--- src/rtl/control_unit.sv ---
// Instruction-sequencing FSM for the simple 16-bit processor: fetches a 9-bit
// instruction and steps mv/mvi/add/sub through T0..T3. Define CTRL_MVNZ_EN to add mvnz.
module control_unit #(
  parameter int IR_W = 9,
  parameter int NREG = 8
) (
  input  logic            clock,
  input  logic            resetn,
  input  logic            run,
  input  logic [15:0]     din,
  input  logic            g_nz,
  output logic            ir_in,
  output logic [NREG-1:0] r_in,
  output logic            a_in,
  output logic            g_in,
  output logic            add_sub,
  output logic [7:0]      sel_r,
  output logic            sel_g,
  output logic            sel_din,
  output logic            done
);

  typedef enum logic [1:0] {T0 = 2'd0, T1 = 2'd1, T2 = 2'd2, T3 = 2'd3} tstep_e;

  typedef enum logic [2:0] {
    OP_MV   = 3'b000,
    OP_MVI  = 3'b001,
    OP_ADD  = 3'b010,
    OP_SUB  = 3'b011,
    OP_MVNZ = 3'b100
  } opcode_e;

  tstep_e            tstep_q, tstep_d;
  logic [IR_W-1:0]   ir_q, ir_d;

  opcode_e           opcode;
  logic [2:0]        rx, ry;
  logic              is_arith;

  assign opcode   = opcode_e'(ir_q[IR_W-1 -: 3]);
  assign rx       = ir_q[5:3];
  assign ry       = ir_q[2:0];
  assign is_arith = (opcode == OP_ADD) || (opcode == OP_SUB);

  // din[15:9] is only data, never instruction; g_nz matters only with mvnz.
`ifdef CTRL_MVNZ_EN
  logic unused_din;
  assign unused_din = ^din[15:IR_W];
`else
  logic unused_din;
  assign unused_din = ^{din[15:IR_W], g_nz};
`endif

  // NOTE: every signal driven here gets a default first, so no path leaves a
  // value held over from the previous evaluation (which would infer a latch).
  always_comb begin
    tstep_d = tstep_q;
    ir_d    = ir_q;
    ir_in   = 1'b0;
    r_in    = '0;
    a_in    = 1'b0;
    g_in    = 1'b0;
    add_sub = 1'b0;
    sel_r   = '0;
    sel_g   = 1'b0;
    sel_din = 1'b0;
    done    = 1'b0;

    unique case (tstep_q)
      T0: begin
        if (run) begin
          ir_in   = 1'b1;
          ir_d    = din[IR_W-1:0];
          tstep_d = T1;
        end
      end

      T1: begin
        tstep_d = T0;
        case (opcode)
          OP_MV: begin
            sel_r = {5'b0, ry};
            r_in  = NREG'(1) << rx;
            done  = 1'b1;
          end
          OP_MVI: begin
            sel_din = 1'b1;
            r_in    = NREG'(1) << rx;
            done    = 1'b1;
          end
          OP_ADD, OP_SUB: begin
            sel_r   = {5'b0, rx};
            a_in    = 1'b1;
            tstep_d = T2;
          end
`ifdef CTRL_MVNZ_EN
          OP_MVNZ: begin
            if (g_nz) begin
              sel_r = {5'b0, ry};
              r_in  = NREG'(1) << rx;
            end
            done = 1'b1;
          end
`endif
          default: done = 1'b1;
        endcase
      end

      T2: begin
        tstep_d = T0;
        if (is_arith) begin
          sel_r   = {5'b0, ry};
          g_in    = 1'b1;
          add_sub = (opcode == OP_SUB);
          tstep_d = T3;
        end
      end

      T3: begin
        tstep_d = T0;
        if (is_arith) begin
          sel_g = 1'b1;
          r_in  = NREG'(1) << rx;
          done  = 1'b1;
        end
      end

      default: tstep_d = T0;
    endcase

    // Outputs must be quiet the moment resetn falls, before state has settled.
    if (!resetn) begin
      ir_in   = 1'b0;
      r_in    = '0;
      a_in    = 1'b0;
      g_in    = 1'b0;
      add_sub = 1'b0;
      sel_r   = '0;
      sel_g   = 1'b0;
      sel_din = 1'b0;
      done    = 1'b0;
    end
  end

  // NOTE: state flops use non-blocking assignments so every flop samples the
  // pre-edge values, independent of statement order.
  always_ff @(posedge clock or negedge resetn) begin
    if (!resetn) begin
      tstep_q <= T0;
      ir_q    <= '0;
    end else begin
      tstep_q <= tstep_d;
      ir_q    <= ir_d;
    end
  end

endmodule

--- config.mk ---
export PLATFORM = ihp-sg13g2
export DESIGN_NAME = control_unit
export DESIGN_NICKNAME = d
export VERILOG_FILES = /design/src/rtl/control_unit.sv
export SDC_FILE = /design/constraint.sdc
export NUM_CORES = 1
export LEC_CHECK = 0
export ABC_AREA = 1
export BUFFER_PORTS_ARGS = -buffer_cell sg13g2_buf_4
export CORE_AREA = 17 17 80 83
export DETAILED_ROUTE_END_ITERATION = 8
export DIE_AREA = 0 0 97 100
export GPL_TIMING_DRIVEN = 0
export HOLD_SLACK_MARGIN = 0.12
export MAX_ROUTING_LAYER = Metal4
export SYNTH_ARGS = -nofsm -noshare
export SYNTH_HDL_FRONTEND = slang
export SYNTH_SLANG_ARGS = --single-unit
--- constraint.sdc ---
create_clock -name clock -period 1 [get_ports clock]
set_clock_uncertainty 0.15 [all_clocks]
set_input_delay 0.1 -clock clock [delete_from_list [all_inputs] [get_ports clock]]
set_output_delay 0.1 -clock clock [all_outputs]
set_load 0.01 [all_outputs]
# Word-level counts from Yosys, hierarchy flattened
# Index checks and enable logic that the tools add are counted.
# totals
register_bits	11
out_inout_bits	23
word_cells	48
input_bits	20
# classes
n_eq_ne	7
n_mux	32
reduce_logical	6
shift	1
# op_table
op	count
8-bit two-way mux	4
1-bit two-way mux	19
8-bit case mux with 2 select lines	1
3-bit case mux with 2 select lines	2
2-bit case mux with 4 select lines	1
1-bit by 3-bit << shifter with 8-bit output, first input constant	1
3-bit by 2-bit == test with 1-bit output, second input constant	2
2-bit two-way mux	3
2-bit == test, second input constant	2
2-bit OR reduction	2
3-bit by 1-bit == test with 1-bit output, second input constant	1
3-bit zero test	1
3-bit two-way mux	1
2-bit by 1-bit == test with 1-bit output, second input constant	1
2-bit zero test	1
2-bit != test, second input constant	1
1-bit case mux with 2 select lines	1
2-bit AND reduction	1
1-bit logical OR	1

# Depth between registers and ports, before layout
# Gate-level depths: netlist of the first run.
# logic_depth
ltp_word	5
ltp_mapped	7
mapped_depth_nobuf	7

# Least setup slack after synthesis of the first run
# Ideal clock, no wire load.
# synth_path
kind	reg-to-reg
startpoint	register tstep_q[0]
endpoint	register ir_q[6]
period_less_slack_ps	855
stages_incl_launch_ff	6
path_buffers	1
required_ps	727
path_slack_ps	145
setup_time_ps	123
arrival_ps	582
path_cell_list	dfrbpq_1 -> nor2_2 -> nand2_2 -> buf_8 -> nor2_2 -> a21oi_2
# synth_via
elab_chain_cells	2
# synth_rtl
item	line_no	rtl
from (decl)	33	tstep_e tstep_q, tstep_d;
from (signal assigned)	152	tstep_q <= tstep_d;
2-bit zero test	69	unique case (tstep_q)
2-bit AND reduction (no source line)	n/a	
to (signal assigned)	153	ir_q <= ir_d;
to (decl)	34	logic [IR_W-1:0] ir_q, ir_d;
# Every way passes these cells.
# A chain may end at the register's enable or synchronous reset.

# Final worst setup path of the first run
# layout_path
startpoint	register ir_q[8]
endpoint	output port r_in[3]
# layout_via
elab_chain_cells	5
word_cells_on_any_way	10
classes_between	3 x eq/ne; 4 x mux; 3 x reduce/logical
# layout_rtl
item	line_no	rtl
3-bit by 1-bit == test with 1-bit output (tied with other cells)	80	case (opcode)
2-bit OR reduction (no source line) / 1-bit logical OR (equally long branches)	n/a	
8-bit two-way mux (on tied branches)	n/a	
8-bit case mux with 2 select lines (*)	69	
8-bit two-way mux (*)	132	if (!resetn) begin
to (decl)	13	output logic [NREG-1:0] r_in,
# Mark *: on every way between the ends. The rest lies on a longest branch, timed or not.

==> results of run 1 <==
==> worst max-delay path by stage <==
stage	end	slack (ps)	depth (start not counted)
floorplan	ir_q[6]	150	5
global placement	sel_r[1]	10	7
detailed placement	ir_in	-200	6
CTS	r_in[5]	-170	7
global route	sel_r[0]	-260	7
finish	r_in[3]	-170	6
==> logic make-up after synthesis <==
kind of cell	Yosys count	share of synthesized area [%]
flip-flops	11	41.9
AO/OA/AOI/OAI	6	6.35
buffers and inverters	18	10.2
other	1	0.564
AND/OR/NAND/NOR	50	34.0
multiplexers	5	7.05
==> registers in the layout, summed over array words and instances, names as in the netlist <==
register / flops
tstep_q: 2
ir_q: 9
==> report_power, final <==
part / internal [mW] / switching (mW)
clock network: 0.0631 / 0.0942
logic: 0.277 / 0.264
registers: 0.750 / 0.0623
==> final cells by class <==
cell class,count,share of cell area [%]
flip-flops and latches,11,23.7
inverters,12,3.31
clock inverters,1,0.237
repair buffers,63,36.0
clock buffers,3,1.18
plain buffers,6,2.60
multi-input cells,61,31.4
tie cells,5,1.58
==> cells in the final DEF (no fill, tap or decap) <==
| master | instances |
|---|---|
| dfrbpq_2 | 4 |
| inv_4 | 1 |
| nor2b_2 | 1 |
| buf_4 | 26 |
| mux2_1 | 5 |
| inv_1 | 9 |
| o21ai_1 | 1 |
| nand2_2 | 9 |
| dfrbpq_1 | 7 |
| nor3_2 | 10 |
| dlygate4sd3_1 | 10 |
| nor4_2 | 1 |
| nor2_2 | 11 |
| buf_8 | 6 |
| inv_2 | 3 |
| buf_1 | 22 |
| nand2b_1 | 1 |
| a21oi_2 | 5 |
| nand3_1 | 1 |
| nand2_1 | 16 |
| tielo | 5 |
| buf_2 | 8 |
==> tightest hold or removal path, delay by kind of cell <==
| kind | cells | cell delay [ps] |
|---|---|---|
| buf+inv | 2 | 130 |
| compound gates | 1 | 50 |
| simple gates | 1 | 40 |
==> stage by stage <==
| stage | worst slack (ps) | instances |
|---|---|---|
| after floorplan | 145 | 95 |
| after global placement | 12.9 | 124 |
| after detailed placement | -196 | 128 |
| after CTS | -170 | 161 |
| after global routing | -256 | 162 |
| final | -175 | 162 |
==> metal layers <==
layer	part of all wire (%)	global-route usage, %	routed length [um]	vias up
Metal5	0	-	0	-
Metal4	0.15	0	5	0
Metal1	-	-	-	429
Metal2	55	13.7	1800	325
Metal3	45	7.56	1460	2
==> what timing repair did <==
action	in CTS	in global routing
pin swaps	7	9
cloned	0	0
setup buffers	19	2
setup endpoints to repair	22	24
endpoints found under the hold margin	11	5
resized for setup	26	10
==> reports/summary.txt, run 1 <==
register area: 546 sq um
P per Cell Area: 656 mW/mm^2
Via-to-Cell Ratio: 4.67
Final Power: 1.51 mW
top post-synthesis cells by count: nand2_1, dfrbpq_1, nor3_1
worst reg2reg path depth: 10
Synth area leaders: dfrbpq_1, nand2_1, nor2_2, mux2_1, nor3_1
Peak VDD IR: 12.7 mV
CTS Hold Buffers Added: 10
Worst-Margin Slew: 236 ps
Avg Cell Area, Syn: 14.1 sq um
vias: 756
Hold Vio Cnt, Final: 0
critical path startpoint category: flip-flop
Tap Count: 0
Slowest-stage cell, CP: dfrbpq_2
vias in the first global route: 834
flop2flop setup slack: -130 ps
fraction of layout cells with a size suffix above 1: 52.5%
Final WS setup: -175 ps
fin nets: 183
RSZ-0062 raised after global routing: true
initial antenna violation count: 0
CP Buf/Inv Count: 3
1st-pass router iterations: 4
DR iter-0 viols: 32
drt drc: 0
Clock Path Buffers: 2
most frequent cell after synthesis: nand2_1
I/O Buffers: 29
max frequency: 0.851 GHz
ys flop type: dfrbpq_1
Antenna Violating Nets Remaining: 0
# IOs: 43
hold slack: 26.0 ps
WHS Endpoint: ir_q[3]
Core Area: 0.00377 sq mm
Util after Layout: 61.0%
pin count of the biggest net entering global routing: 9
CTS Sinks: 11
Vert. Die Dim: 100 um
max-fanout violation count: 0
fin area: 0.00230 sq mm
Critical Path AT: 920 ps
hpwl dp: 2450 um
Worst R2R Start: ir_q[8]
footprint of the multi-input gates: 722 sq um
Hold Crit Depth: 4
Critical path origin: ir_q[8]
maxcap violations: 0
first-pass GRT wire length: 5280 um
Yosys warnings: 1
CP required: 750 ps
failing checks: setup timing
final setup TNS: -2650 ps
top-area cell type share of the netlist area: 41.9%
CTS buffer count: 3
Clock Root Buffer: buf_2
CP delay by family, top: buffers and inverters
synthesized flop and latch total: 11
post-synthesis cell area: 0.00129 sq mm
post-route clock period utilization: 117%
synth unique cells: 18
drt wl/cell: 20.1 um
DRT Wirelength: 3260 um
cell taking the most area after synthesis: dfrbpq_1
gr usage total: 7.14%
final setup vio count: 19
placed inst area: 0.00177 sq mm
Die Wd: 97 um
Filler cells: 209
Initial Util: 34.1%
Pleak: 113 nW
Worst slew margin: 90.6%
crit path cell chain: buf_2 > nor2_2 > a21oi_2 > buf_8 > nor3_2 > buf_4
CP endpoint kind: primary output
Placer Congestion: 0.610
sequential fraction of the synthesis area: 41.9%
TritonCTS clock tree: done
reg2reg end: tstep_q[1]
H-tree levels: 1
status: finished, violations left
Std-Cell Rows: 16
clock-pin slew on the worst setup and hold paths: 70 ps
Layout area overhead: 78.8%
total grt overflow: 0
n_diodes: 0
Die ar.: 0.00970 sq mm
HP Start: run
Final min period: 1170 ps
Final Max Slew Viols: 0
post-synthesis instance total: 91
peak fanout along the critical path: 8
Hold Crit Class: primary input to flip-flop
Setup CP Type: flip-flop to primary output
Clock Latency Late Sink: 160 ps
Critical Path Max Stage Delay: 210 ps
(Power assumes the default switching activity.)
==> inputs of run 2 (changes only) <==
CORE_AREA = not set   (was 17 17 80 83)
CORE_MARGIN = 17   (was not set)
CORE_UTILIZATION = 25   (was not set)
DIE_AREA = not set   (was 0 0 97 100)
SETUP_SLACK_MARGIN = 0.1   (was not set)
==> reports/summary.txt, run 2 (synthesis gave the netlist of run 1 again) <==
status: finished, violations left
failing checks: setup timing
Peak VDD IR: 3.66 mV
clock-pin slew on the worst setup and hold paths: 50 ps
critical path startpoint category: flip-flop
Pleak: 177 nW
Worst-Margin Slew: 213 ps
Worst slew margin: 91.5%
Initial Util: 26.6%
reg2reg end: ir_q[5]
CTS buffer count: 3
flop2flop setup slack: -120 ps
final setup vio count: 23
most frequent cells in the layout: buf_4, buf_1, nand2_1, nand2_2, nor2_2
first-pass GRT wire length: 5150 um
placed inst area: 0.00177 sq mm
Worst path depth: 6
DRT Wirelength: 3430 um
hpwl dp: 2410 um
vias in the first global route: 779
RSZ-0062 raised after global routing: true
P per Cell Area: 665 mW/mm^2
Via-to-Cell Ratio: 4.68
TritonCTS clock tree: done
H-tree levels: 1
fin nets: 187
initial antenna violation count: 0
# IOs: 43
commonest non-fill, non-tap cell in the layout: buf_4
Clock Latency Late Sink: 170 ps
post-route clock period utilization: 122%
maxcap violations: 0
max reg flops: 9
Final Max Slew Viols: 0
Tap Count: 0
CTS Sinks: 11
Placer Congestion: 0.580
CP delay by family, top: buffers and inverters
Clock Path Buffers: 2
CP required: 750 ps
drt drc: 0
most frequent CP cell: buf_2
Worst R2R Start: tstep_q[0]
max frequency: 0.820 GHz
drt wl/cell: 20.7 um
I/O Buffers: 29
total grt overflow: 0
HP Start: run
Final Power: 1.58 mW
Critical Path AT: 970 ps
critical path endpoint: r_in[5]
max-fanout violation count: 0
pin count of the biggest net entering global routing: 9
n_diodes: 0
fin area: 0.00237 sq mm
crit path cell chain: buf_2 > nor2_2 > a21oi_2 > buf_2 > nor3_2 > buf_4
worst reg2reg path depth: 8
1st-pass router iterations: 4
Std-Cell Rows: 18
CP Buf/Inv Count: 3
CP endpoint kind: primary output
Antenna Violating Nets Remaining: 0
Clock Root Buffer: buf_4
peak fanout along the critical path: 5
Setup CP Type: flip-flop to primary output
Critical path origin: ir_q[8]
Slowest-stage cell, CP: dfrbpq_2
DR iter-0 viols: 51
Critical Path Max Stage Delay: 200 ps
Final min period: 1220 ps
fraction of layout cells with a size suffix above 1: 52.4%
Largest regs: ir_q: 9 flops, tstep_q: 2 flops
Hold Vio Cnt, Final: 0
CTS Hold Buffers Added: 10
Die Wd: 106 um
Core Area: 0.00483 sq mm
Final WS setup: -220 ps
gr usage total: 5.90%
Die ar.: 0.0112 sq mm
vias: 777
Vert. Die Dim: 106 um
Hold Crit Class: primary input to flip-flop
Largest Register: ir_q
final setup TNS: -3420 ps
Layout area overhead: 84.5%
run 2: changes by cell type in the layout (fill, tap and decap cells not counted), moves of 3 or more:
cell | before | now
buf_4 | 26 | 29
nand2_2 | 9 | 12
buf_1 | 22 | 25
buf_2 | 8 | 4
nand2_1 | 16 | 13
run 2: timing repair:
item                                    4_1_cts  5_1_grt
hold endpoints to repair                     13        1
resized for setup                            29       14
setup buffers                                17        7
endpoints found under the setup margin       24       27
pin swaps                                     8        6
run 2: cell type report:
class | instances | area (sq um)
repair buffers | 67 | 887
flip-flops and latches | 11 | 546
plain buffers | 6 | 59.9
multi-input cells | 61 | 719
fillers | 282 | 2460
clock inverters | 1 | 5.44
tie cells | 5 | 36.3
inverters | 12 | 76.2
clock buffers | 3 | 43.5
run 2: per-stage QoR:
step	cells	utilization [%]	hold slack, ps	setup WS (ps)
after global routing	166	49.1	121	-282
after floorplan	95	-	47.0	145
final	166	49.1	114	-220
after CTS	159	46.6	114	-169
after global placement	124	35.9	127	20.5
after detailed placement	128	36.5	128	-180
run 2: how the worst min path moves through the flow:
| stage | cells after the start | end | slack [ps] |
|---|---|---|---|
| after floorplan | 0 | ir_q[0] | 50 |
| after global placement | 3 | ir_q[4] | 130 |
| after detailed placement | 3 | ir_q[8] | 130 |
| after CTS | 5 | ir_q[4] | 110 |
| after global routing | 5 | ir_q[6] | 120 |
| final | 5 | tstep_q[0] | 110 |
run 2: metal layers:
layer / GRT usage [%] / routed length, um / vias up
Metal3: 5.56 / 1300 / 12
Metal5: - / 0 / -
Metal2: 12.2 / 2080 / 330
Metal4: 0 / 45 / 0
Metal1: - / - / 435
run 2: worst register-to-register path: stages, from the launching register on:
cell and delay, ps:
dfrbpq_2 200, buf_1 80, nor2_2 60, nand2_2 70
buf_1 80, buf_1 60, buf_1 70, buf_8 80
mux2_1 130
run 2: power by group:
group	total (mW)	internal [mW]	switching, mW
logic	0.554	0.288	0.266
registers	0.815	0.753	0.0616
clock network	0.210	0.113	0.0967
total	1.58	1.15	0.424
==> inputs of run 3 (changes only) <==
RECOVER_POWER = 100   (was not set)
==> reports/summary.txt, run 3 (synthesis gave the netlist of run 1 again) <==
register area: 546 sq um
Util after Layout: 48.9%
total grt overflow: 0
initial antenna violation count: 0
CTS Sinks: 11
hpwl dp: 2410 um
RSZ-0062 raised after global routing: true
Clock Root Buffer: buf_4
CTS buffer count: 3
critical path startpoint category: flip-flop
CTS Hold Buffers Added: 10
Final Max Slew Viols: 0
pin count of the biggest net entering global routing: 9
fin area: 0.00236 sq mm
commonest non-fill, non-tap cell in the layout: buf_4
Std-Cell Rows: 18
Placer Congestion: 0.580
Peak VDD IR: 3.65 mV
Die ar.: 0.0112 sq mm
Final Power: 1.58 mW
P per Cell Area: 667 mW/mm^2
status: finished, violations left
Initial Util: 26.6%
max frequency: 0.819 GHz
1st-pass router iterations: 4
final setup vio count: 23
max-fanout violation count: 0
Core Area: 0.00483 sq mm
CP endpoint kind: primary output
final setup TNS: -3690 ps
first-pass GRT wire length: 5150 um
Vert. Die Dim: 106 um
max reg flops: 9
Largest Register: ir_q
maxcap violations: 0
Filler cells: 282
Final WS setup: -221 ps
Worst-Margin Slew: 214 ps
vias in the first global route: 779
Largest regs: ir_q: 9 flops, tstep_q: 2 flops
Die Wd: 106 um
n_diodes: 0
TritonCTS clock tree: done
H-tree levels: 1
vias: 786
Clock Path Buffers: 2
Hold Vio Cnt, Final: 0
clock-pin slew on the worst setup and hold paths: 50 ps
Clock Latency Late Sink: 170 ps
most frequent cells in the layout: buf_4, buf_1, nand2_1, nor2_2, nand2_2
Final min period: 1220 ps
Hold Crit Class: primary input to flip-flop
Cells after DPL: 128
CP required: 750 ps
DR iter-0 viols: 50
footprint of the multi-input gates: 715 sq um
Layout area overhead: 83.6%
DRT Wirelength: 3440 um
post-route clock period utilization: 122%
Layout Cells excl Fill: 166
Via-to-Cell Ratio: 4.73
failing checks: setup timing
fraction of layout cells with a size suffix above 1: 51.2%
drt wl/cell: 20.7 um
peak fanout along the critical path: 5
Critical Path AT: 970 ps
Tap Count: 0
I/O Buffers: 29
Setup CP Type: flip-flop to primary output
gr usage total: 5.90%
placed inst area: 0.00177 sq mm
fin nets: 187
Antenna Violating Nets Remaining: 0
Pleak: 177 nW
# IOs: 43
Worst slew margin: 91.5%
drt drc: 0
flop2flop setup slack: -160 ps
[run 3: worst paths after layout]
path,startpoint,endpoint,cells after the start
min reg2reg,ir_q[2],ir_q[2],1
max,ir_q[8],r_in[5],6
max in group asynchronous,resetn,ir_q[5],3
max reg2reg,tstep_q[0],ir_q[5],8
min in group asynchronous,resetn,ir_q[2],3
min,run,tstep_q[0],5
[run 3: through the flow]
step | hold slack, ps | setup slack [ps]
finish | 149 | -221
global placement | 127 | 20.5
global route | 162 | -282
CTS | 114 | -169
detailed placement | 128 | -180
floorplan | 47.0 | 145
[run 3: layout make-up]
type | instances | share of cell area (%)
buffer | 6 | 2.53
tie | 5 | 1.54
clock buffer | 3 | 1.84
timing repair buffer | 67 | 37.3
inverter | 12 | 3.23
clock inverter | 1 | 0.230
multi-input combinational | 61 | 30.3
sequential | 11 | 23.1
[run 3: power breakdown]
group	internal [mW]	switching (mW)	total [mW]
clock	0.113	0.0968	0.210
sequential	0.753	0.0619	0.815
combinational	0.286	0.265	0.550
total	1.15	0.423	1.58
[run 3: what timing repair did]
action | CTS | global route
pin swaps | 8 | 6
endpoints found under the hold margin | 13 | 1
gates resized for setup | 29 | 14
endpoints found under the setup margin | 24 | 27
setup buffers | 17 | 7
[run 3: per-layer routing]
layer / track usage (%) / wire length [um] / vias up
Metal5: - / 0 / -
Metal4: 0 / 32 / 0
Metal3: 5.56 / 1320 / 12
Metal1: - / - / 434
Metal2: 12.2 / 2090 / 340
[run 3: critical path, stage by stage (launching register included)]
cell and delay, ps:
dfrbpq_2 200, buf_2 80, nor2_2 70, a21oi_2 120
buf_2 110, nor3_2 90, buf_4 120
